This run uses the ASAP7 PDK with modified .lib files. The gates' delay, capacitance and power values were changed, so the results differ from those of the original ASAP7. The other PDK files (.lef, .gds, wire RC) are unchanged.

File: src/rtl/note_change_scheduler.sv
// note_change_scheduler: queues valid midi keys and releases one freq_id per vsync frame, pacing on wave_ready
// Ports: clock, reset (async, active-high); midi_ready/key_index key intake; vsync frame timing;
//  wave_ready from wave_logic; freq_id/new_freq target update; pending queue fill;
//  reject/overflow 1-cycle pulses; timeout sticky ready-wait expiry.
// Build option: NOTE_SCHED_LATEST_WINS_EN makes a push into a full queue overwrite the tail entry.
module note_change_scheduler #(
  parameter int FIFO_DEPTH    = 4,
  parameter int KEY_BASE      = 48,
  parameter int NUM_FREQS     = 32,
  parameter int MIN_FRAMES    = 1,
  parameter int RESET_FREQ    = 0,
  parameter int READY_TIMEOUT = 1048576
) (
  input  logic       clock,
  input  logic       reset,
  input  logic       midi_ready,
  input  logic [6:0] key_index,
  input  logic       vsync,
  input  logic       wave_ready,
  output logic [4:0] freq_id,
  output logic       new_freq,
  output logic [4:0] pending,
  output logic       reject,
  output logic       overflow,
  output logic       timeout
);
  localparam int AW = $clog2(FIFO_DEPTH);
  localparam int TW = $clog2(READY_TIMEOUT + 1);
  localparam logic [1:0] IDLE = 2'd0, WAIT_FRAME = 2'd1, ISSUE = 2'd2, WAIT_READY = 2'd3;
  localparam logic [6:0] KB = 7'(KEY_BASE);
  localparam logic [6:0] NF = 7'(NUM_FREQS);
  localparam logic [3:0] MF = 4'(MIN_FRAMES);
  localparam logic [4:0] DEPTH = 5'(FIFO_DEPTH);
  localparam logic [TW-1:0] RT_LAST = TW'(READY_TIMEOUT - 1);
  logic [4:0] mem [FIFO_DEPTH];
  logic [AW-1:0] wr_ptr, rd_ptr;
  logic [6:0] key_off;
  logic key_ok, full, pop, push, clobber, vsync_q, vs_rise, release_now, ready_ok, expired;
  logic [3:0] frame_cnt, frame_inc;
  logic [1:0] state, state_nx, hold;
  logic [TW-1:0] wait_cnt;
  assign key_off = key_index - KB;
  assign key_ok = midi_ready && key_index >= KB && key_off < NF;
  assign full = pending == DEPTH;
  assign pop = state == ISSUE;
  assign push = key_ok && (!full || pop);
`ifdef NOTE_SCHED_LATEST_WINS_EN
  assign clobber = key_ok && full && !pop;
`else
  assign clobber = 1'b0;
`endif
  assign vs_rise = vsync && !vsync_q;
  // the edge that satisfies the gap is itself counted, so the check uses the incremented value
  assign frame_inc = vs_rise && frame_cnt < MF ? frame_cnt + 4'd1 : frame_cnt;
  assign release_now = state == WAIT_FRAME && vs_rise && frame_inc >= MF;
  // hold masks wave_ready during the new_freq cycle and the two after it
  assign ready_ok = state == WAIT_READY && hold == 2'd0 && wave_ready;
  assign expired = state == WAIT_READY && !ready_ok && wait_cnt == RT_LAST;
  always_comb begin
    state_nx = state == IDLE       ? (pending != 5'd0 ? WAIT_FRAME : IDLE) :
               state == WAIT_FRAME ? (release_now ? ISSUE : WAIT_FRAME) :
               state == ISSUE      ? WAIT_READY :
               (ready_ok || expired ? IDLE : WAIT_READY);
  end
  always_ff @(posedge clock) begin
    if (push) mem[wr_ptr] <= key_off[4:0];
    else if (clobber) mem[wr_ptr - AW'(1)] <= key_off[4:0];
  end
  always_ff @(posedge clock or posedge reset) begin
    if (reset) begin
      state <= IDLE;
      freq_id <= 5'(RESET_FREQ);
      new_freq <= 1'b0;
      reject <= 1'b0;
      overflow <= 1'b0;
      timeout <= 1'b0;
      pending <= 5'd0;
      wr_ptr <= '0;
      rd_ptr <= '0;
      vsync_q <= 1'b0;
      frame_cnt <= MF;
      hold <= 2'd0;
      wait_cnt <= '0;
    end else begin
      state <= state_nx;
      vsync_q <= vsync;
      new_freq <= pop;
      reject <= midi_ready && !key_ok;
      overflow <= key_ok && full && !pop;
      timeout <= timeout || expired;
      frame_cnt <= pop ? 4'd0 : frame_inc;
      pending <= pending + 5'(push) - 5'(pop);
      if (push) wr_ptr <= wr_ptr + AW'(1);
      if (pop) rd_ptr <= rd_ptr + AW'(1);
      if (pop) freq_id <= mem[rd_ptr];
      hold <= pop ? 2'd3 : hold - 2'(hold != 2'd0);
      wait_cnt <= pop ? '0 : wait_cnt + TW'(state == WAIT_READY);
    end
  end
endmodule

File: config.mk
export PLATFORM = asap7
export DESIGN_NAME = note_change_scheduler
export DESIGN_NICKNAME = d
export VERILOG_FILES = /design/src/rtl/note_change_scheduler.sv
export SDC_FILE = /design/constraint.sdc
export NUM_CORES = 1
export LEC_CHECK = 0
export ABC_AREA = 1
export BUFFER_PORTS_ARGS = -buffer_cell BUFx2_ASAP7_75t_R
export CAP_MARGIN = 0
export CORE_AREA = 1 1 10.9 11.1
export CORNER = WC
export CTS_BUF_LIST = BUFx4_ASAP7_75t_R BUFx8_ASAP7_75t_R BUFx16f_ASAP7_75t_R
export DETAILED_ROUTE_END_ITERATION = 8
export DIE_AREA = 0 0 11.9 12.1
export GPL_TIMING_DRIVEN = 0
export PLACE_DENSITY_LB_ADDON = 0.15
export RECOVER_POWER = 50
export SKIP_LAST_GASP = 1
export SLEW_MARGIN = 20
export SYNTH_ARGS = -nofsm -noshare
export SYNTH_HDL_FRONTEND = slang
export SYNTH_SLANG_ARGS = --single-unit
export WC_NLDM_LIB_FILES = /design/modified/asap7sc7p5t_AO_RVT_SS_nldm_211120.lib /design/modified/asap7sc7p5t_INVBUF_RVT_SS_nldm_220122.lib /design/modified/asap7sc7p5t_OA_RVT_SS_nldm_211120.lib /design/modified/asap7sc7p5t_SIMPLE_RVT_SS_nldm_211120.lib /design/modified/asap7sc7p5t_SEQ_RVT_SS_nldm_220123.lib
File: constraint.sdc
# times in ps, capacitances in fF
create_clock -name clock -period 1280 [get_ports clock]
set_input_delay 256 -clock clock [delete_from_list [all_inputs] [get_ports clock]]
set_output_delay 256 -clock clock [all_outputs]
set_load 10 [all_outputs]
File: asap7_excerpts/config.mk
# Some lines of asap7/config.mk
# A value set with ?= is a default, which the design's own settings replace.
export DONT_USE_CELLS          = *x1p*_ASAP7* *xp*_ASAP7*
export DONT_USE_CELLS          += SDF* ICG*
export MIN_ROUTING_LAYER       ?= M2
export MIN_CLK_ROUTING_LAYER   ?= M4
export MAX_ROUTING_LAYER       ?= M7
File: asap7_excerpts/tech.lef
# Some lines of asap7/lef/asap7_tech_1x_201209.lef
LAYER M2
  TYPE ROUTING ;
  DIRECTION HORIZONTAL ;
  WIDTH 0.018 ;
  PITCH 0.045 0.036 ;
END M2
LAYER M3
  TYPE ROUTING ;
  DIRECTION VERTICAL ;
  PITCH 0.036 ;
  WIDTH 0.018 ;
END M3
LAYER M4
  TYPE ROUTING ;
  DIRECTION HORIZONTAL ;
  PITCH 0.048 ;
  WIDTH 0.024 ;
END M4
LAYER M5
  TYPE ROUTING ;
  DIRECTION VERTICAL ;
  PITCH 0.048 ;
  WIDTH 0.024 ;
END M5
LAYER M6
  TYPE ROUTING ;
  DIRECTION HORIZONTAL ;
  PITCH 0.064 ;
  WIDTH 0.032 ;
END M6
LAYER M7
  TYPE ROUTING ;
  DIRECTION VERTICAL ;
  PITCH 0.064 ;
  WIDTH 0.032 ;
  TYPE ROUTING ;
  DIRECTION VERTICAL ;
END M7
# Some lines of asap7/lef/asap7sc7p5t_28_R_1x_220121a.lef
SITE asap7sc7p5t
  CLASS CORE ;
  SIZE 0.054 BY 0.270 ;
END asap7sc7p5t
File: asap7_excerpts/setRC.tcl
# Some lines of asap7/setRC.tcl
# Resistance in kohm and capacitance in fF, per um of wire. Final timing uses extracted values instead.
set_layer_rc -layer M2 -resistance 4.62311E-02 -capacitance 1.84542E-01
set_layer_rc -layer M3 -resistance 3.63251E-02 -capacitance 1.53955E-01
set_layer_rc -layer M4 -resistance 2.03083E-02 -capacitance 1.89434E-01
set_layer_rc -layer M5 -resistance 1.93005E-02 -capacitance 1.71593E-01
set_layer_rc -layer M6 -resistance 1.18619E-02 -capacitance 1.76146E-01
set_layer_rc -layer M7 -resistance 1.25311E-02 -capacitance 1.47030E-01
set_wire_rc -signal -resistance 3.23151E-02 -capacitance 1.73323E-01
set_wire_rc -clock -resistance 5.13971E-02 -capacitance 1.44549E-01
File: asap7_excerpts/modified/cells.lib
/* modified .lib (not the original values) */
/* An excerpt, not the whole library; the values are the modified ones that the flow read. It holds,
   for a selection of cell families, the type with the most instances after synthesis of the first
   run. It also covers part of the worst setup path after synthesis of the first run. Some of that
   path's arcs have their delay table, with only the index points near the path's slews and loads.
   Where several tables fit an arc's edges, the slowest sets its delay; tables that set no delay on
   this path are left out. The other tables are samples, cut to their first index points. All files
   have the units and conditions of the first. Everything else is left out. */
/* /design/modified/asap7sc7p5t_AO_RVT_SS_nldm_211120.lib (modified) */
library (asap7sc7p5t_AO_RVT_SS_nldm_211120) {
  delay_model : table_lookup;
  capacitive_load_unit (1,ff);
  leakage_power_unit : "1pW";
  time_unit : "1ps";
  voltage_unit : "1V";
  nom_voltage : 0.63;
  lu_table_template (delay_template_7x7_x1) {
    variable_1 : input_net_transition;
    variable_2 : total_output_net_capacitance;
  }
  power_lut_template (power_template_7x7_x1) {
    variable_1 : input_transition_time;
    variable_2 : total_output_net_capacitance;
  }
  cell (AOI21x1_ASAP7_75t_R) {
    area : 0.11664;
    leakage_power () {
      value : 1012.91;
    }
    pin (Y) {
      direction : output;
      function : "(!A1 * !B) + (!A2 * !B)";
      max_capacitance : 23.04;
      timing () {
        related_pin : "A1";
        timing_sense : negative_unate;
        timing_type : combinational;
        cell_rise (delay_template_7x7_x1) {
          index_1 ("5, 10");
          index_2 ("0.36, 0.72, 1.44");
          values ( \
            "12.8876, 15.5179, 20.5823", \
            "14.1597, 16.8092, 21.9469" \
          );
        }
      }
      internal_power () {
        related_pin : "B";
        when : "(!A1 * !A2)";
        rise_power (power_template_7x7_x1) {
          index_1 ("5, 10");
          index_2 ("0.36, 0.72, 1.44");
          values ( \
            "0.192626, 0.194985, 0.197279", \
            "0.189306, 0.190557, 0.193804" \
          );
        }
      }
    }
    pin (A1) {
      direction : input;
      capacitance : 0.82356;
    }
    pin (A2) {
      direction : input;
      capacitance : 0.708282;
    }
    pin (B) {
      direction : input;
      capacitance : 0.85308;
    }
  }
}
/* /design/modified/asap7sc7p5t_INVBUF_RVT_SS_nldm_220122.lib (modified) */
library (asap7sc7p5t_INVBUF_RVT_SS_nldm_211120) {
  lu_table_template (delay_template_7x7_x1) {
    variable_1 : input_net_transition;
    variable_2 : total_output_net_capacitance;
  }
  cell (BUFx2_ASAP7_75t_R) {
    area : 0.0729;
    leakage_power () {
      value : 2263.08;
    }
    pin (Y) {
      direction : output;
      function : "A";
      max_capacitance : 92.16;
      timing () {
        related_pin : "A";
        timing_sense : positive_unate;
        timing_type : combinational;
        cell_rise (delay_template_7x7_x1) {
          index_1 ("5, 10, 20");
          index_2 ("1.44, 2.88, 5.76");
          values ( \
            "41.248, 50.2011, 66.5275", \
            "44.4541, 53.4473, 69.6057", \
            "50.5259, 59.438, 75.7794" \
          );
        }
      }
    }
    pin (A) {
      direction : input;
      capacitance : 0.52676;
    }
  }
  cell (INVx1_ASAP7_75t_R) {
    area : 0.04374;
    leakage_power () {
      value : 608.156;
    }
    pin (Y) {
      direction : output;
      function : "!A";
      max_capacitance : 46.08;
      timing () {
        related_pin : "A";
        timing_sense : negative_unate;
        timing_type : combinational;
        cell_rise (delay_template_7x7_x1) {
          index_1 ("5, 10, 20");
          index_2 ("0.72, 1.44, 2.88, 5.76");
          values ( \
            "14.606, 21.4963, 35.1017, 62.2022", \
            "17.2071, 24.1449, 37.7659, 64.8279", \
            "22.3587, 29.4423, 43.0939, 70.124" \
          );
        }
      }
    }
    pin (A) {
      direction : input;
      capacitance : 0.480376;
    }
  }
  cell (INVx2_ASAP7_75t_R) {
    area : 0.05832;
    pin (Y) {
      direction : output;
      function : "!A";
      max_capacitance : 92.16;
      timing () {
        related_pin : "A";
        timing_sense : negative_unate;
        timing_type : combinational;
        cell_rise (delay_template_7x7_x1) {
          index_1 ("20, 40, 80");
          index_2 ("2.88, 5.76");
          values ( \
            "28.5014, 42.143", \
            "38.2831, 53.1618", \
            "51.2307, 72.1817" \
          );
        }
      }
    }
    pin (A) {
      direction : input;
      capacitance : 0.920769;
    }
  }
}
/* /design/modified/asap7sc7p5t_OA_RVT_SS_nldm_211120.lib (modified) */
library (asap7sc7p5t_OA_RVT_SS_nldm_211120) {
  lu_table_template (delay_template_7x7_x1) {
    variable_1 : input_net_transition;
    variable_2 : total_output_net_capacitance;
  }
  cell (OA21x2_ASAP7_75t_R) {
    area : 0.10206;
    leakage_power () {
      value : 2146.28;
    }
    pin (Y) {
      direction : output;
      function : "(A1 * B) + (A2 * B)";
      max_capacitance : 92.16;
    }
    pin (A1) {
      direction : input;
      capacitance : 0.589956;
    }
    pin (A2) {
      direction : input;
      capacitance : 0.624363;
    }
    pin (B) {
      direction : input;
      capacitance : 0.611349;
    }
  }
  cell (OAI21x1_ASAP7_75t_R) {
    area : 0.11664;
    pin (Y) {
      direction : output;
      function : "(!A1 * !A2) + (!B)";
      max_capacitance : 46.08;
      timing () {
        related_pin : "A2";
        timing_sense : negative_unate;
        timing_type : combinational;
        cell_rise (delay_template_7x7_x1) {
          index_1 ("20, 40");
          index_2 ("2.88, 5.76");
          values ( \
            "34.0281, 53.13", \
            "39.3873, 58.3894" \
          );
        }
      }
    }
    pin (A1) {
      direction : input;
      capacitance : 1.18248;
    }
    pin (A2) {
      direction : input;
      capacitance : 1.00552;
    }
    pin (B) {
      direction : input;
      capacitance : 1.34269;
    }
  }
}
/* /design/modified/asap7sc7p5t_SIMPLE_RVT_SS_nldm_211120.lib (modified) */
library (asap7sc7p5t_SIMPLE_RVT_SS_nldm_211120) {
  lu_table_template (delay_template_7x7_x1) {
    variable_1 : input_net_transition;
    variable_2 : total_output_net_capacitance;
  }
  power_lut_template (power_template_7x7_x1) {
    variable_1 : input_transition_time;
    variable_2 : total_output_net_capacitance;
  }
  cell (AND3x1_ASAP7_75t_R) {
    area : 0.08748;
    leakage_power () {
      value : 1085.62;
    }
    pin (Y) {
      direction : output;
      function : "(A * B * C)";
      max_capacitance : 46.08;
      timing () {
        related_pin : "A";
        timing_sense : positive_unate;
        timing_type : combinational;
        cell_rise (delay_template_7x7_x1) {
          index_1 ("5, 10");
          index_2 ("0.72, 1.44");
          values ( \
            "48.8681, 57.758", \
            "50.7127, 59.5502" \
          );
        }
      }
    }
    pin (A) {
      direction : input;
      capacitance : 0.444421;
    }
    pin (B) {
      direction : input;
      capacitance : 0.414018;
    }
    pin (C) {
      direction : input;
      capacitance : 0.413378;
    }
  }
  cell (FAx1_ASAP7_75t_R) {
    area : 0.20412;
    leakage_power () {
      value : 1638.22;
    }
    pin (CON) {
      direction : output;
      function : "(!A * !B) + (!A * !CI) + (!B * !CI)";
      max_capacitance : 46.08;
      timing () {
        related_pin : "CI";
        timing_sense : negative_unate;
        timing_type : combinational;
        when : "(!A * B)";
        cell_rise (delay_template_7x7_x1) {
          index_1 ("20, 40");
          index_2 ("1.44, 2.88");
          values ( \
            "46.9364, 68.0179", \
            "53.7208, 75.0164" \
          );
        }
      }
    }
    pin (SN) {
      direction : output;
      function : "(A * B * !CI) + (A * !B * CI) + (!A * B * CI) + (!A * !B * !CI)";
      max_capacitance : 46.08;
    }
    pin (A) {
      direction : input;
      capacitance : 1.71505;
    }
    pin (B) {
      direction : input;
      capacitance : 1.87657;
    }
    pin (CI) {
      direction : input;
      capacitance : 1.42402;
    }
  }
  cell (NAND2x1_ASAP7_75t_R) {
    area : 0.08748;
    leakage_power () {
      value : 1234.08;
    }
    pin (Y) {
      direction : output;
      function : "(!A) + (!B)";
      max_capacitance : 46.08;
      timing () {
        related_pin : "A";
        timing_sense : negative_unate;
        timing_type : combinational;
        cell_rise (delay_template_7x7_x1) {
          index_1 ("5, 10, 20");
          index_2 ("0.72, 1.44, 2.88");
          values ( \
            "22.1914, 29.228, 43.0047", \
            "24.629, 31.726, 45.5599", \
            "29.8736, 36.9276, 50.7619" \
          );
        }
      }
    }
    pin (A) {
      direction : input;
      capacitance : 0.971144;
    }
    pin (B) {
      direction : input;
      capacitance : 0.970666;
    }
  }
  cell (NOR2x1_ASAP7_75t_R) {
    area : 0.08748;
    leakage_power () {
      value : 1190.23;
    }
    pin (Y) {
      direction : output;
      function : "(!A * !B)";
      max_capacitance : 46.08;
      timing () {
        related_pin : "B";
        timing_sense : negative_unate;
        timing_type : combinational;
        cell_fall (delay_template_7x7_x1) {
          index_1 ("40, 80, 160");
          index_2 ("0.72, 1.44, 2.88, 5.76");
          values ( \
            "22.0395, 27.6078, 36.3048, 51.4091", \
            "29.8465, 37.6861, 49.621, 67.8385", \
            "41.1294, 51.8229, 68.6414, 93.7999" \
          );
        }
      }
      internal_power () {
        related_pin : "B";
        rise_power (power_template_7x7_x1) {
          index_1 ("5, 10, 20");
          index_2 ("0.72, 1.44, 2.88");
          values ( \
            "0.279338, 0.283404, 0.285636", \
            "0.271849, 0.276725, 0.280805", \
            "0.265807, 0.269774, 0.275864" \
          );
        }
      }
    }
    pin (A) {
      direction : input;
      capacitance : 0.921401;
    }
    pin (B) {
      direction : input;
      capacitance : 0.936541;
    }
  }
  cell (OR3x1_ASAP7_75t_R) {
    area : 0.08748;
    leakage_power () {
      value : 1333.93;
    }
    pin (Y) {
      direction : output;
      function : "(A) + (B) + (C)";
      max_capacitance : 46.08;
      timing () {
        related_pin : "A";
        timing_sense : positive_unate;
        timing_type : combinational;
        cell_rise (delay_template_7x7_x1) {
          index_1 ("5, 10");
          index_2 ("0.72, 1.44");
          values ( \
            "18.2883, 22.9213", \
            "19.9462, 24.6021" \
          );
        }
      }
    }
    pin (A) {
      direction : input;
      capacitance : 0.560163;
    }
    pin (B) {
      direction : input;
      capacitance : 0.521121;
    }
    pin (C) {
      direction : input;
      capacitance : 0.521652;
    }
  }
  cell (TIEHIx1_ASAP7_75t_R) {
    area : 0.04374;
    leakage_power () {
      value : 0.665827;
    }
    pin (H) {
      direction : output;
      function : "1";
    }
  }
  cell (XOR2x2_ASAP7_75t_R) {
    area : 0.16038;
    leakage_power () {
      value : 2238.24;
    }
    pin (Y) {
      direction : output;
      function : "(A * !B) + (!A * B)";
      max_capacitance : 92.16;
      timing () {
        related_pin : "A";
        timing_sense : negative_unate;
        timing_type : combinational;
        when : "B";
        cell_rise (delay_template_7x7_x1) {
          index_1 ("5, 10, 20, 40");
          index_2 ("1.44, 2.88");
          values ( \
            "81.3285, 91.5897", \
            "84.1105, 94.268", \
            "89.7959, 100.046", \
            "100.29, 110.528" \
          );
        }
      }
    }
    pin (A) {
      direction : input;
      capacitance : 0.754057;
    }
    pin (B) {
      direction : input;
      capacitance : 0.802029;
    }
  }
}
/* /design/modified/asap7sc7p5t_SEQ_RVT_SS_nldm_220123.lib (modified) */
library (asap7sc7p5t_SEQ_RVT_SS_nldm_220123) {
  lu_table_template (delay_template_7x7) {
    variable_1 : input_net_transition;
    variable_2 : total_output_net_capacitance;
  }
  power_lut_template (passive_power_template_7x1) {
    variable_1 : input_transition_time;
  }
  cell (DFFASRHQNx1_ASAP7_75t_R) {
    area : 0.37908;
    leakage_power () {
      value : 4444.87;
    }
    pin (QN) {
      direction : output;
      function : "IQN";
      max_capacitance : 46.08;
      timing () {
        related_pin : "CLK";
        timing_sense : non_unate;
        timing_type : rising_edge;
        cell_rise (delay_template_7x7) {
          index_1 ("5, 10, 20");
          index_2 ("0.72, 1.44");
          values ( \
            "125.937, 139.515", \
            "129.013, 142.616", \
            "135.222, 148.838" \
          );
        }
      }
    }
    pin (CLK) {
      direction : input;
      capacitance : 0.416623;
      internal_power () {
        when : "(!D * !RESETN * !SETN * !QN)";
        rise_power (passive_power_template_7x1) {
          index_1 ("5, 10, 20");
          values ( \
            "0.345997, 0.343434, 0.339376" \
          );
        }
      }
    }
    pin (D) {
      direction : input;
      capacitance : 0.506699;
    }
    pin (RESETN) {
      direction : input;
      capacitance : 0.675864;
    }
    pin (SETN) {
      direction : input;
      capacitance : 0.985354;
    }
    ff (IQN,IQNN) {
      clear : "!SETN";
      clocked_on : "CLK";
      next_state : "!D";
      preset : "!RESETN";
    }
  }
}
The following results are with the modified .lib, not the original.
### Word-level counts from Yosys, hierarchy flattened

Memory sizes are Yosys's and may differ from the RTL's. A register that Yosys moved wholly into a read port is not among the register bits.
Index checks and enable logic that the tools add are counted.

* register bits after elaboration: 43
* RAM bits: 20
* input bits: 12
* output and inout bits: 14
* word-level logic and storage cells: 68
* memories kept: 1

Memories
* mem: depth 4, bits a word 5, rd ports 1, clocked after Yosys merged registers in 1, write ports 1, line 35 `logic [4:0] mem [FIFO_DEPTH];`

* add/sub/neg operators: 8
* order comparisons: 4
* eq/ne operators: 5
* mux-type cells: 12
* reductions and logical operators: 26

Operators by type and width (number)
* 21-bit by 1-bit adder with 21-bit output: 1
* 21-bit by 20-bit == test with 1-bit output, second input constant: 1
* 21-bit 2-to-1 mux: 1
* 1-bit logical AND: 14
* 2-bit 2-to-1 mux: 6
* 4-bit 2-to-1 mux: 2
* 7-bit by 6-bit greater-or-equal comparator with 1-bit output, second input constant: 1
* 7-bit by 6-bit < comparator with 1-bit output, second input constant: 1
* 7-bit by 6-bit subtractor with 7-bit output, second input constant: 1
* 5-bit by 1-bit adder with 5-bit output: 1
* 5-bit by 3-bit == test with 1-bit output, second input constant: 1
* 1-bit logical NOT: 5
* 5-bit nonzero test: 1
* 5-bit by 1-bit subtractor with 5-bit output: 1
* 2-bit by 1-bit adder with 2-bit output, second input constant: 2
* 4-bit by 1-bit adder with 4-bit output, second input constant: 1
* 2-bit == test, second input constant: 2
* 4-bit by 1-bit greater-or-equal comparator with 1-bit output, second input constant: 1
* 2-bit logical NOT: 2
* 4-bit by 1-bit < comparator with 1-bit output, second input constant: 1
* 1-bit logical OR: 3
* 1-bit 2-to-1 mux: 3
* 2-bit by 1-bit == test with 1-bit output, second input constant: 1
* 2-bit nonzero test: 1
* 2-bit by 1-bit subtractor with 2-bit output: 1

### Depth between registers and ports, before layout

Gate-level depths: netlist of the first run.

* depth in word-level cells: 11
* depth in mapped cells: 11
* gate-level depth less buffers: 11

### Worst setup path after synthesis of the first run

OpenSTA, ideal clock, no wires.

* path type: input -> register
* start point: input port key_index[4]
* end point: register pending[4]
* setup time: 64.3 ps
* data arrival time: 729.4 ps
* required time: 1215.7 ps
* setup slack: 486.3 ps
* stages: 11
* path buffers: 0
* cells stage by stage: INVx1 -> NOR3x1 -> OAI21x1 -> NOR2x2 -> INVx2 -> NOR2x1 -> OA21x2 -> FAx1 -> NOR2x1 -> OA21x2 -> XOR2x2

* longest elaborated chain between the ends: 6
* elaborated cells on any way between the ends: 8
* classes of those cells: 3 x add/sub; 2 x order compare; 3 x reduce/logical

Ends and longest elaborated chain
* start: declaration: line 17 `input logic [6:0] key_index,`
* 7-bit by 6-bit subtractor with 7-bit output or 7-bit by 6-bit greater-or-equal comparator with 1-bit output (tied branches): line 42, 43
* 7-bit by 6-bit < comparator with 1-bit output or 1-bit logical AND (tied branches): line 43 `assign key_ok = midi_ready && key_index >= KB && key_off < NF;`
* 1-bit logical AND (*): line 43
* 1-bit logical AND (*): line 46 `assign push = key_ok && (!full || pop);`
* 5-bit by 1-bit adder with 5-bit output (*): line 92 `pending <= pending + 5'(push) - 5'(pop);`
* 5-bit by 1-bit subtractor with 5-bit output (*): line 92
* end signal: assignment: line 92
* end: declaration: line 22 `output logic [4:0] pending,`

Mark *: on every way between the ends. The rest lies on a longest branch, timed or not.
A chain may end at the register's enable or synchronous reset.

### Worst setup path in the final report of the first run

* start point: register pending[2]
* end point: output port pending[2]

No word-level cell between the ends.

### Use of the excerpt's cells after synthesis of the first run

Instances and area
* INVx1: number 65, area of all instances 2.843 µm²
* NOR2x1: number 52, area of all instances 4.549 µm²
* DFFASRHQNx1: number 44, area of all instances 16.680 µm²
* AOI21x1: number 33, area of all instances 3.849 µm²
* BUFx2: number 16, area of all instances 1.166 µm²
* OA21x2: number 14, area of all instances 1.429 µm²
* OR3x1: number 12, area of all instances 1.050 µm²
* NAND2x1: number 11, area of all instances 0.962 µm²
* OAI21x1: number 9, area of all instances 1.050 µm²
* AND3x1: number 9, area of all instances 0.787 µm²
* XOR2x2: number 6, area of all instances 0.962 µm²
* INVx2: number 6, area of all instances 0.350 µm²
* FAx1: number 1, area of all instances 0.204 µm²
* TIEHIx1: number 1, area of all instances 0.044 µm²
* types not in the excerpt (19): number 86, area of all instances 13.384 µm²
* all cells: number 365, area of all instances 49.310 µm²

### Worst setup path after synthesis of the first run, arc by arc

OpenSTA, ideal clock, no wires.

* path type: input -> register
* arrival at the input port: 256.0 ps

Arc by arc
* INVx1: pins A->Y, edge in and out fall->rise, slew at the input 0.0 ps, output load 1.55 fF, cell delay 19.9 ps, arrival at the output 275.9 ps
* NOR3x1: pins B->Y, edge in and out rise->fall, slew at the input 37.6 ps, output load 1.94 fF, cell delay 34.6 ps, arrival at the output 310.5 ps
* OAI21x1: pins A2->Y, edge in and out fall->rise, slew at the input 36.1 ps, output load 3.28 fF, cell delay 41.0 ps, arrival at the output 351.5 ps
* NOR2x2: pins A->Y, edge in and out rise->fall, slew at the input 63.2 ps, output load 2.12 fF, cell delay 33.5 ps, arrival at the output 385.0 ps
* INVx2: pins A->Y, edge in and out fall->rise, slew at the input 32.4 ps, output load 3.76 fF, cell delay 39.0 ps, arrival at the output 424.0 ps
* NOR2x1: pins B->Y, edge in and out rise->fall, slew at the input 49.7 ps, output load 1.80 fF, cell delay 32.4 ps, arrival at the output 456.4 ps
* OA21x2: pins A1->Y, edge in and out fall->fall, slew at the input 46.4 ps, output load 2.36 fF, cell delay 51.2 ps, arrival at the output 507.6 ps
* FAx1: pins CI->CON, edge in and out fall->rise, slew at the input 25.7 ps, output load 2.16 fF, cell delay 59.5 ps, arrival at the output 567.1 ps
* NOR2x1: pins B->Y, edge in and out rise->fall, slew at the input 129.1 ps, output load 0.59 fF, cell delay 35.0 ps, arrival at the output 602.1 ps
* OA21x2: pins A1->Y, edge in and out fall->fall, slew at the input 48.3 ps, output load 0.75 fF, cell delay 45.4 ps, arrival at the output 647.6 ps
* XOR2x2: pins A->Y, edge in and out fall->rise, slew at the input 17.7 ps, output load 0.51 fF, cell delay 81.8 ps, arrival at the output 729.4 ps

* data arrival time: 729.4 ps
* required time: 1215.7 ps
* setup slack: 486.3 ps

The following results are with the modified .lib, not the original.
==> results of run 1 <==
[stage by stage]
stage,total power (W),instances,util (%),setup slack (ps),hold WS [ps]
2_1_floorplan,0.000223,408,-,486,125
3_3_place_gp,0.000238,507,56.2,366,131
3_5_place_dp,0.000239,509,56.7,353,133
4_1_cts,0.000275,525,58.3,425,80.0
5_1_grt,0.000281,525,57.8,403,76.8
6_report,0.000272,525,57.8,432,90.7
[routing by layer]
metal	global-route usage [%]	vias to the layer above	part of all wire, %
M1	-	1259	-
M2	15.5	1704	38
M3	14.9	92	54
M4	1.74	28	4.8
M5	2.62	0	3.1
M6	0	0	0
M7	0	-	0
[Yosys cell counts, drive strengths merged (2+ instances only)]
library cell / number / share of area [%]
OAI21: 9 / 2.1
NOR2: 57 / 11
DFFHQN: 20 / 12
XOR2: 6 / 2.0
AOI21: 33 / 7.8
OA21: 14 / 2.9
AO22: 2 / 0.53
OR3: 14 / 2.5
NAND2: 11 / 2.0
AOI211: 4 / 1.4
AND3: 9 / 1.6
AO21: 25 / 4.4
AND2: 3 / 0.65
DFFASRHQN: 44 / 34
BUF: 25 / 4.3
AO221: 3 / 0.89
OR4: 2 / 0.41
INV: 71 / 6.5
NOR3: 5 / 1.6
[layout make-up]
cell class	count	area [sq um]
fillers	558	41.5
flip-flops and latches	64	22.5
multi-input cells	204	21.4
inverters	71	3.16
well taps	74	2.16
plain buffers	25	2.06
repair buffers	27	1.97
tie cells	44	1.92
clock buffers	10	1.09
clock inverters	6	0.496
[kinds of logic after synthesis]
| family | count (synthesis) | share of synthesized area, % |
|---|---|---|
| compound gates | 91 | 20.3 |
| buf+inv | 96 | 10.8 |
| fa+ha+maj | 1 | 0.414 |
| other cells | 1 | 0.0887 |
| flops | 64 | 45.7 |
| xor+xnor | 7 | 2.28 |
| simple gates | 105 | 20.4 |
[where the power goes]
part           internal [W]  leakage [nW]  switching (W)
sequential         0.000108           176      0.0000111
combinational     0.0000560           308      0.0000580
clock             0.0000210          28.5      0.0000167
total              0.000185           512      0.0000858
[critical path: stages (launching register included)]
cell	delay (ps)
DFFASRHQNx1	203
INVx1	87
BUFx2	137
[cell usage in the layout, fill, tap and decap left out, types with 3 or more instances in the layout]
cell type	synthesis	layout
AND3x1	9	9
AO21x1	25	25
AO221x1	3	3
AOI211x1	4	4
AOI21x1	33	33
BUFx2	16	44
BUFx3	6	6
BUFx4	0	9
DFFASRHQNx1	44	44
DFFHQNx1	20	20
INVx1	65	68
INVx2	6	4
INVx5	0	3
NAND2x1	11	11
NOR2x1	52	53
NOR2x2	5	4
NOR3x1	5	5
OA21x2	14	14
OAI21x1	9	9
OR3x1	12	13
TIEHIx1	1	44
XOR2x2	6	6
[registers in the layout, summed over array words and instances, names as in the netlist]
register and flops:
freq_id 5, hold 2, mem 20, new_freq 1
overflow 1, pending 5, rd_ptr 2, reject 1
state 2, timeout 1, vsync_q 1, wait_cnt 21
wr_ptr 2
[worst max-delay path by stage]
stage | endpoint | slack (ps) | cells after the start | from
after floorplan | pending[4]$_DFF_PP0_ | 486 | 11 | key_index[4]
after detailed placement | pending[4]$_DFF_PP0_ | 353 | 12 | key_index[4]
after CTS | pending[2] | 425 | 2 | pending[2]$_DFF_PP0_
after global routing | pending[2] | 403 | 2 | pending[2]$_DFF_PP0_
after global placement | pending[4]$_DFF_PP0_ | 366 | 12 | key_index[4]
final | pending[2] | 432 | 2 | pending[2]$_DFF_PP0_
==> results.json, run 1 <==
{
  "nets": 459,
  "wl_microns": 771,
  "ys_types": 33,
  "grt_max_degree": 24,
  "drt-wirelength-per-cell_microns": 1.47,
  "reg2reg_slack_ps": 453,
  "p_leak_nw": 512,
  "num_vias": 3083,
  "cts_hold_repair.buffers": 0,
  "synth_ff_type": "DFFASRHQNx1",
  "dp_hpwl_microns": 601,
  "finalSetupViolCount": 0,
  "syn_inst": 365,
  "min_to": "vsync_q$_DFF_PP0_",
  "cts_tree": "done",
  "dpl-instance-area_sq_um": 55.6,
  "r2r-end": "pending[4]$_DFF_PP0_",
  "grt_pass1_vias": 3006,
  "design.die.area_sq_um": 144,
  "crit_required_ps": 1024,
  "numCtsBuffers": 9,
  "critPathMaxFanout": 4,
  "slew_viol_final": 0,
  "synthArstFlopShare_pct": 68.8,
  "period_needed_ps": 848,
  "postCtsSetupBuffers": 0,
  "path_clk_slew_ps": 55,
  "powerDensity_mw_per_mm2": 4790,
  "setup_tns_ps": 0,
  "ctsResizeCount": 0,
  "holdPathStages": 1,
  "clock_latency_ps": 163,
  "dr.pass1.iters": 3,
  "wl_m2_microns": 293,
  "tightestPinTransition_ps": 251,
  "grt_pass1_wl_mm": 1.33,
  "clk_path_buf_depth": 2,
  "timing.rr.start": "pending[1]$_DFF_PP0_",
  "hold_class": "in2reg",
  "io_buffer_count": 25,
  "root_buffer": "BUFx4",
  "path_class": "reg2out",
  "rr_worst_depth": 10,
  "core_area_sq_um": 98.2,
  "start_util_pct": 50.2,
  "critPathArrivalTime_ps": 592,
  "postRouteAntennaNets": 0,
  "hp-start": "vsync",
  "cts_sinks": 64,
  "hold_viol": 0,
  "fmax_mhz": 1180,
  "dr.first_iter.drc_count": 47,
  "yosys_warnings": 1,
  "ys_ff_latch": 64,
  "die_height_microns": 12.1,
  "status": "finished, final reports clean",
  "areaGrowthSynthToFinish_pct": 15.0,
  "final_area_sq_um": 56.7,
  "ys_seq_area_share_pct": 45.7,
  "die_x_microns": 11.9,
  "min_period_over_period_pct": 66.2,
  "drive_gt1_share_pct": 22.6,
  "wl_m3_microns": 415,
  "num_rows": 37,
  "slew_headroom_pct": 21.6,
  "rsz0062_at_grt": "false",
  "grt_use_total_pct": 7.11,
  "wl_m4_microns": 37,
  "cap_violations": 0,
  "h-tree-depth": 3,
  "syn_area_per_cell_sq_um": 0.135,
  "syn_area_sq_um": 49.3,
  "cp-end-kind": "primary output",
  "startpoint_type": "register",
  "fin_worst_skew_ps": 9.72,
  "peakVddDrop_uv": 1590,
  "gp_congestion": 0.510,
  "drcViolationCount": 0,
  "antennaDiodeCount": 0,
  "overflow": 0,
  "ioPinCount": 26,
  "routed_via_density": 5.87
}
No activity file was read; power rests on OpenSTA's default activity.
==> run 2, diff against run 1 <==
clock period = 840 ps   (was 1280 ps; I/O delays follow)
The following results are with the modified .lib, not the original.
==> run 2 against run 1 <==
Net effect:
- utilization increased by 0.45 points
- die area unchanged
- worst setup slack got worse by 390 ps
- via count increased by 0.71%
- final area increased by 0.77%
- flip-flop and latch count unchanged
- clock power increased by 53%
- combinational power increased by 56%
- clock skew increased by 0.23 ps
- sequential share of layout area decreased by 0.30 points
- hold slack got worse by 60 ps
- critical path depth increased by 1
- critical endpoint is now pending[1]
- largest power group unchanged
==> results.json, run 2 (synthesis results as in run 1) <==
{
  "top_layer": "M5",
  "slew_headroom_pct": 19.5,
  "die_height_microns": 12.1,
  "crit_required_ps": 672,
  "min_period_over_period_pct": 94.9,
  "period_needed_ps": 797,
  "grt_max_degree": 24,
  "start_util_pct": 50.2,
  "antennaDiodeCount": 0,
  "drive_gt1_share_pct": 24.1,
  "wl_microns": 773,
  "largest-register": "wait_cnt",
  "cp-end-kind": "primary output",
  "drt-wirelength-per-cell_microns": 1.46,
  "postRouteAntennaNets": 0,
  "powerDensity_mw_per_mm2": 7290,
  "slew_viol_final": 0,
  "setup_tns_ps": 0,
  "whs_ps": 30.7,
  "io_buffer_count": 25,
  "areaGrowthSynthToFinish_pct": 15.9,
  "core_area_sq_um": 98.2,
  "gp_congestion": 0.510,
  "path_clk_slew_ps": 56,
  "path_class": "reg2out",
  "h-tree-depth": 3,
  "ioPinCount": 26,
  "hold_viol": 0,
  "final_common_cell": "INVx1",
  "num_vias": 3105,
  "numCtsBuffers": 9,
  "root_buffer": "BUFx4",
  "hold_class": "in2reg",
  "wl_m3_microns": 415,
  "tightestPinTransition_ps": 258,
  "p_leak_nw": 520,
  "routed_via_density": 5.86,
  "design.die.area_sq_um": 144,
  "cts_tree": "done",
  "die_x_microns": 11.9,
  "layout_common_cells": "67 x INVx1, 52 x NOR2x1, 50 x BUFx2, 44 x DFFASRHQNx1, 44 x TIEHIx1",
  "finalSetupViolCount": 0,
  "status": "finished, final reports clean",
  "grt_pass1_vias": 3018,
  "grt_pass1_wl_mm": 1.33,
  "clock_latency_ps": 164,
  "post-route-util_pct": 58.2,
  "overflow": 0,
  "drcViolationCount": 0,
  "wl_m4_microns": 33,
  "cts_sinks": 64,
  "rsz0062_at_grt": "false",
  "wl_m2_microns": 300,
  "dp.cells": 509,
  "nets": 464,
  "num_rows": 37,
  "dp_hpwl_microns": 601,
  "critPathArrivalTime_ps": 629,
  "nFillCells": 553,
  "startpoint_type": "register",
  "clk_path_buf_depth": 2,
  "dr.first_iter.drc_count": 47,
  "fin_cells": 530,
  "dr.pass1.iters": 4,
  "fin_worst_skew_ps": 9.95,
  "peakVddDrop_uv": 2440,
  "critPathMaxFanout": 5,
  "largestRegisters": "wait_cnt: 21 flops, mem: 20 flops",
  "largest_register_ff_count": 21,
  "grt_use_total_pct": 7.12,
  "fmax_mhz": 1250,
  "cap_violations": 0
}
## run 2: final timing paths
path / slack, ps / start / cells after the start / to
worst min-delay path: 31 / key_index[4] / 2 / mem[1][4]$_DFFE_PP_
min in group asynchronous: 64 / reset / 3 / vsync_q$_DFF_PP0_
worst min register to register: 130 / timeout$_DFF_PP0_ / 1 / timeout$_DFF_PP0_
worst max register to register: 57 / state[1]$_DFF_PP0_ / 9 / pending[4]$_DFF_PP0_
max in group asynchronous: 501 / reset / 4 / wait_cnt[18]$_DFF_PP0_
worst max-delay path: 43 / pending[1]$_DFF_PP0_ / 3 / pending[1]
## run 2: through the flow
stage / total power (W) / setup slack (ps) / cell area [sq um]
4_1_cts: 0.000419 / 9.81 / 57.4
5_1_grt: 0.000431 / 11.5 / 57.2
3_3_place_gp: 0.000362 / 13.7 / 55.2
6_report: 0.000417 / 43.0 / 57.2
2_1_floorplan: 0.000339 / 50.6 / 51.2
3_5_place_dp: 0.000364 / 1.44 / 55.6
## run 2: repair_timing
action	in CTS	in global routing
resized for setup	0	0
setup buffers	0	3
endpoints found under the setup margin	0	1
hold endpoints to repair	9	0
hold buffers	2	0
## run 2: power breakdown
part           switching, W  leakage [nW]  internal [W]
Sequential        0.0000161           176      0.000165
Clock             0.0000255          28.5     0.0000320
Combinational     0.0000900           315     0.0000874
## run 2: cell type report
| class | instances | area, sq um | share of cell area [%] |
|---|---|---|---|
| Clock buffer | 10 | 1.09 | 1.91 |
| Buffer | 25 | 2.04 | 3.57 |
| Timing Repair Buffer | 32 | 2.33 | 4.08 |
| Tie cell | 44 | 1.92 | 3.37 |
| Sequential cell | 64 | 22.5 | 39.4 |
| Tap cell | 74 | 2.16 | 3.77 |
| Inverter | 71 | 3.18 | 5.56 |
| Clock inverter | 6 | 0.496 | 0.867 |
| Multi-Input combinational cell | 204 | 21.4 | 37.5 |
## run 2: layer usage
metal / up-vias / GRT usage, %
M6: 0 / 0
M4: 29 / 1.74
M7: - / 0
M2: 1718 / 15.5
M5: 0 / 2.62
M3: 89 / 15.0
M1: 1269 / -
## run 2: worst max-delay path: stages (launching register included)
cell,delay (ps)
DFFASRHQNx1,220
BUFx2,111
INVx1,28
BUFx2,106
==> run 3, diff against run 2 <==
ABC_CLOCK_PERIOD_IN_PS = 840   (was default)
CORE_AREA = 1.5 1.5 10.7 10.9   (was 1 1 10.9 11.1)
DIE_AREA = 0 0 12.2 12.4   (was 0 0 11.9 12.1)
The following results are with the modified .lib, not the original.
==> run 3 against run 2 <==
Net effect:
- clock-buffer cell count shrank 1
- power shrank 2.7%
- sequential share of layout area is 0.50 points higher
- maximum frequency is 0.39% higher
- critical path type is now reg2reg
- sequential power barely moved
==> results.json, run 3 (synthesis results as in run 1) <==
{
  "status": "finished, final reports clean",
  "drive_gt1_share_pct": 22.5,
  "min_period_over_period_pct": 94.5,
  "numCtsBuffers": 9,
  "final_area_sq_um": 56.5,
  "p_int_w": 0.000276,
  "layout_setup_ws_ps": 46.1,
  "overflow": 0,
  "totalPowerFinal_w": 0.000405,
  "ioPinCount": 26,
  "slew_viol_final": 0,
  "p_leak_nw": 508,
  "whs_ps": 38.3,
  "tightestPinTransition_ps": 278,
  "reg2reg_slack_ps": 46,
  "setup_tns_ps": 0,
  "hold_viol": 0,
  "grt_use_total_pct": 6.63,
  "cts_sinks": 64,
  "wl_m2_microns": 291,
  "p_sw_w": 0.000129,
  "cap_violations": 0,
  "cpMostUsedCell": "NOR2x1",
  "peakVddDrop_uv": 2110,
  "io_buffer_count": 25,
  "drt-wirelength-per-cell_microns": 1.50,
  "path_depth": 9,
  "grt_pass1_wl_mm": 1.32,
  "postRouteAntennaNets": 0,
  "drcViolationCount": 0,
  "h-tree-depth": 3,
  "dpl-instance-area_sq_um": 55.4,
  "crit_family": "buffers and inverters",
  "areaGrowthSynthToFinish_pct": 14.5,
  "wl_microns": 781,
  "design.die.area_sq_um": 151,
  "pwr-share-clk_pct": 11.8,
  "core_area_sq_um": 84.3,
  "hold_class": "in2reg",
  "combinationalPowerShare_pct": 43.5,
  "crit_required_ps": 969,
  "dp_hpwl_microns": 616,
  "cp-end-kind": "register",
  "p_seq_share_pct": 44.7,
  "path_class": "reg2reg",
  "dp_slack_ps": 2.54,
  "ctsResizeCount": 0,
  "timing.rr.start": "state[1]$_DFF_PP0_",
  "startpoint_type": "register",
  "gp_congestion": 0.511,
  "routed_via_density": 6.03,
  "wl_m4_microns": 47,
  "cts_tree": "done",
  "slew_headroom_pct": 13.0,
  "grt_pass1_vias": 2984,
  "final_common_cell": "INVx1",
  "powerDensity_mw_per_mm2": 7180,
  "grt_max_degree": 17,
  "critPathArrivalTime_ps": 923,
  "clock_latency_ps": 162,
  "rsz0062_at_grt": "false",
  "die_x_microns": 12.2,
  "nets": 462,
  "worstPathCellList": "BUFx2 -> NOR2x1 -> BUFx2 -> NOR2x1 -> OA21x2 -> FAx1 -> NOR2x1 -> OA21x2 -> XOR2x2",
  "start_util_pct": 58.5,
  "num_vias": 3146,
  "dr.pass1.iters": 2,
  "path_clk_slew_ps": 54,
  "largest_register_ff_count": 21,
  "cpPeakStageDelay_ps": 158,
  "num_rows": 34,
  "p_sw_share_pct": 31.7,
  "layout_common_cells": "70 x INVx1, 53 x NOR2x1, 47 x BUFx2, 44 x DFFASRHQNx1, 44 x TIEHIx1",
  "root_buffer": "BUFx4",
  "hp-start": "key_index[4]",
  "holdPathStages": 2,
  "fin_worst_skew_ps": 12.0,
  "wl_m3_microns": 415,
  "dr.first_iter.drc_count": 42,
  "critPathBufInv": 2,
  "largest-register": "wait_cnt",
  "die_height_microns": 12.4,
  "clk_path_buf_depth": 2,
  "largestRegisters": "wait_cnt: 21 flops, mem: 20 flops",
  "period_needed_ps": 794,
  "finalSetupViolCount": 0,
  "antennaDiodeCount": 0,
  "slowest_stage": "DFFASRHQNx1",
  "rr_worst_depth": 9,
  "critPathMaxFanout": 10,
  "startpoint": "state[1]$_DFF_PP0_",
  "fmax_mhz": 1260
}
[run 3: changes by cell type in the layout (fill, tap and decap cells not counted), moves of 2 or more]
cell and delta:
BUFx2 -3, INVx1 +3, INVx2 +3, INVx5 -3, INVx3 -2, OR3x1 +2, OR3x2 -2
[run 3: worst paths after layout]
path	end
max	pending[4]$_DFF_PP0_
min	mem[2][4]$_DFFE_PP_
max reg2reg	pending[4]$_DFF_PP0_
min reg2reg	timeout$_DFF_PP0_
max in group asynchronous	hold[0]$_DFF_PP0_
min in group asynchronous	freq_id[1]$_DFFE_PP0P_
[run 3: routing by layer]
metal / vias up / part of all wire (%) / GRT usage [%]
M1: 1265 / - / -
M2: 1729 / 37 / 13.7
M3: 123 / 53 / 14.6
M4: 29 / 6.0 / 1.65
M5: 0 / 3.3 / 2.22
M6: 0 / 0 / 0
M7: - / 0 / 0
[run 3: worst reg2reg max path, stage by stage (launching register included)]
cell and delay [ps]:
DFFASRHQNx1 158, BUFx2 99, NOR2x1 51, BUFx2 115, NOR2x1 56, OA21x2 54, FAx1 67, NOR2x1 35
OA21x2 44, XOR2x2 82
[run 3: area by class of cell]
cell class,instances,area (sq um)
Timing Repair Buffer,30,2.19
Clock inverter,7,0.350
Multi-Input combinational cell,204,21.3
Inverter,71,3.18
Tap cell,68,1.98
Clock buffer,9,0.919
Buffer,25,2.06
Sequential cell,64,22.5
Fill cell,497,27.8
Tie cell,44,1.92
[run 3: timing repair]
| action | in CTS | in global routing |
|---|---|---|
| setup buffers | 0 | 1 |
| hold buffers | 2 | 0 |
| setup endpoints to repair | 0 | 1 |
| endpoints found under the hold margin | 3 | 0 |
[run 3: stage by stage]
stage | utilization [%] | std cells
2_1_floorplan | - | 408
3_3_place_gp | 65.3 | 501
3_5_place_dp | 65.7 | 503
4_1_cts | 67.4 | 521
5_1_grt | 67.0 | 522
6_report | 67.0 | 522
[run 3: power by group through the flow]
stage / Combinational, W / Clock [W] / Sequential, W
final: 0.000177 / 0.0000477 / 0.000181
after global routing: 0.000186 / 0.0000508 / 0.000183
after CTS: 0.000178 / 0.0000484 / 0.000183
after detailed placement: 0.000177 / 0 / 0.000187
after global placement: 0.000175 / 0 / 0.000186
after floorplan: 0.000155 / 0 / 0.000184
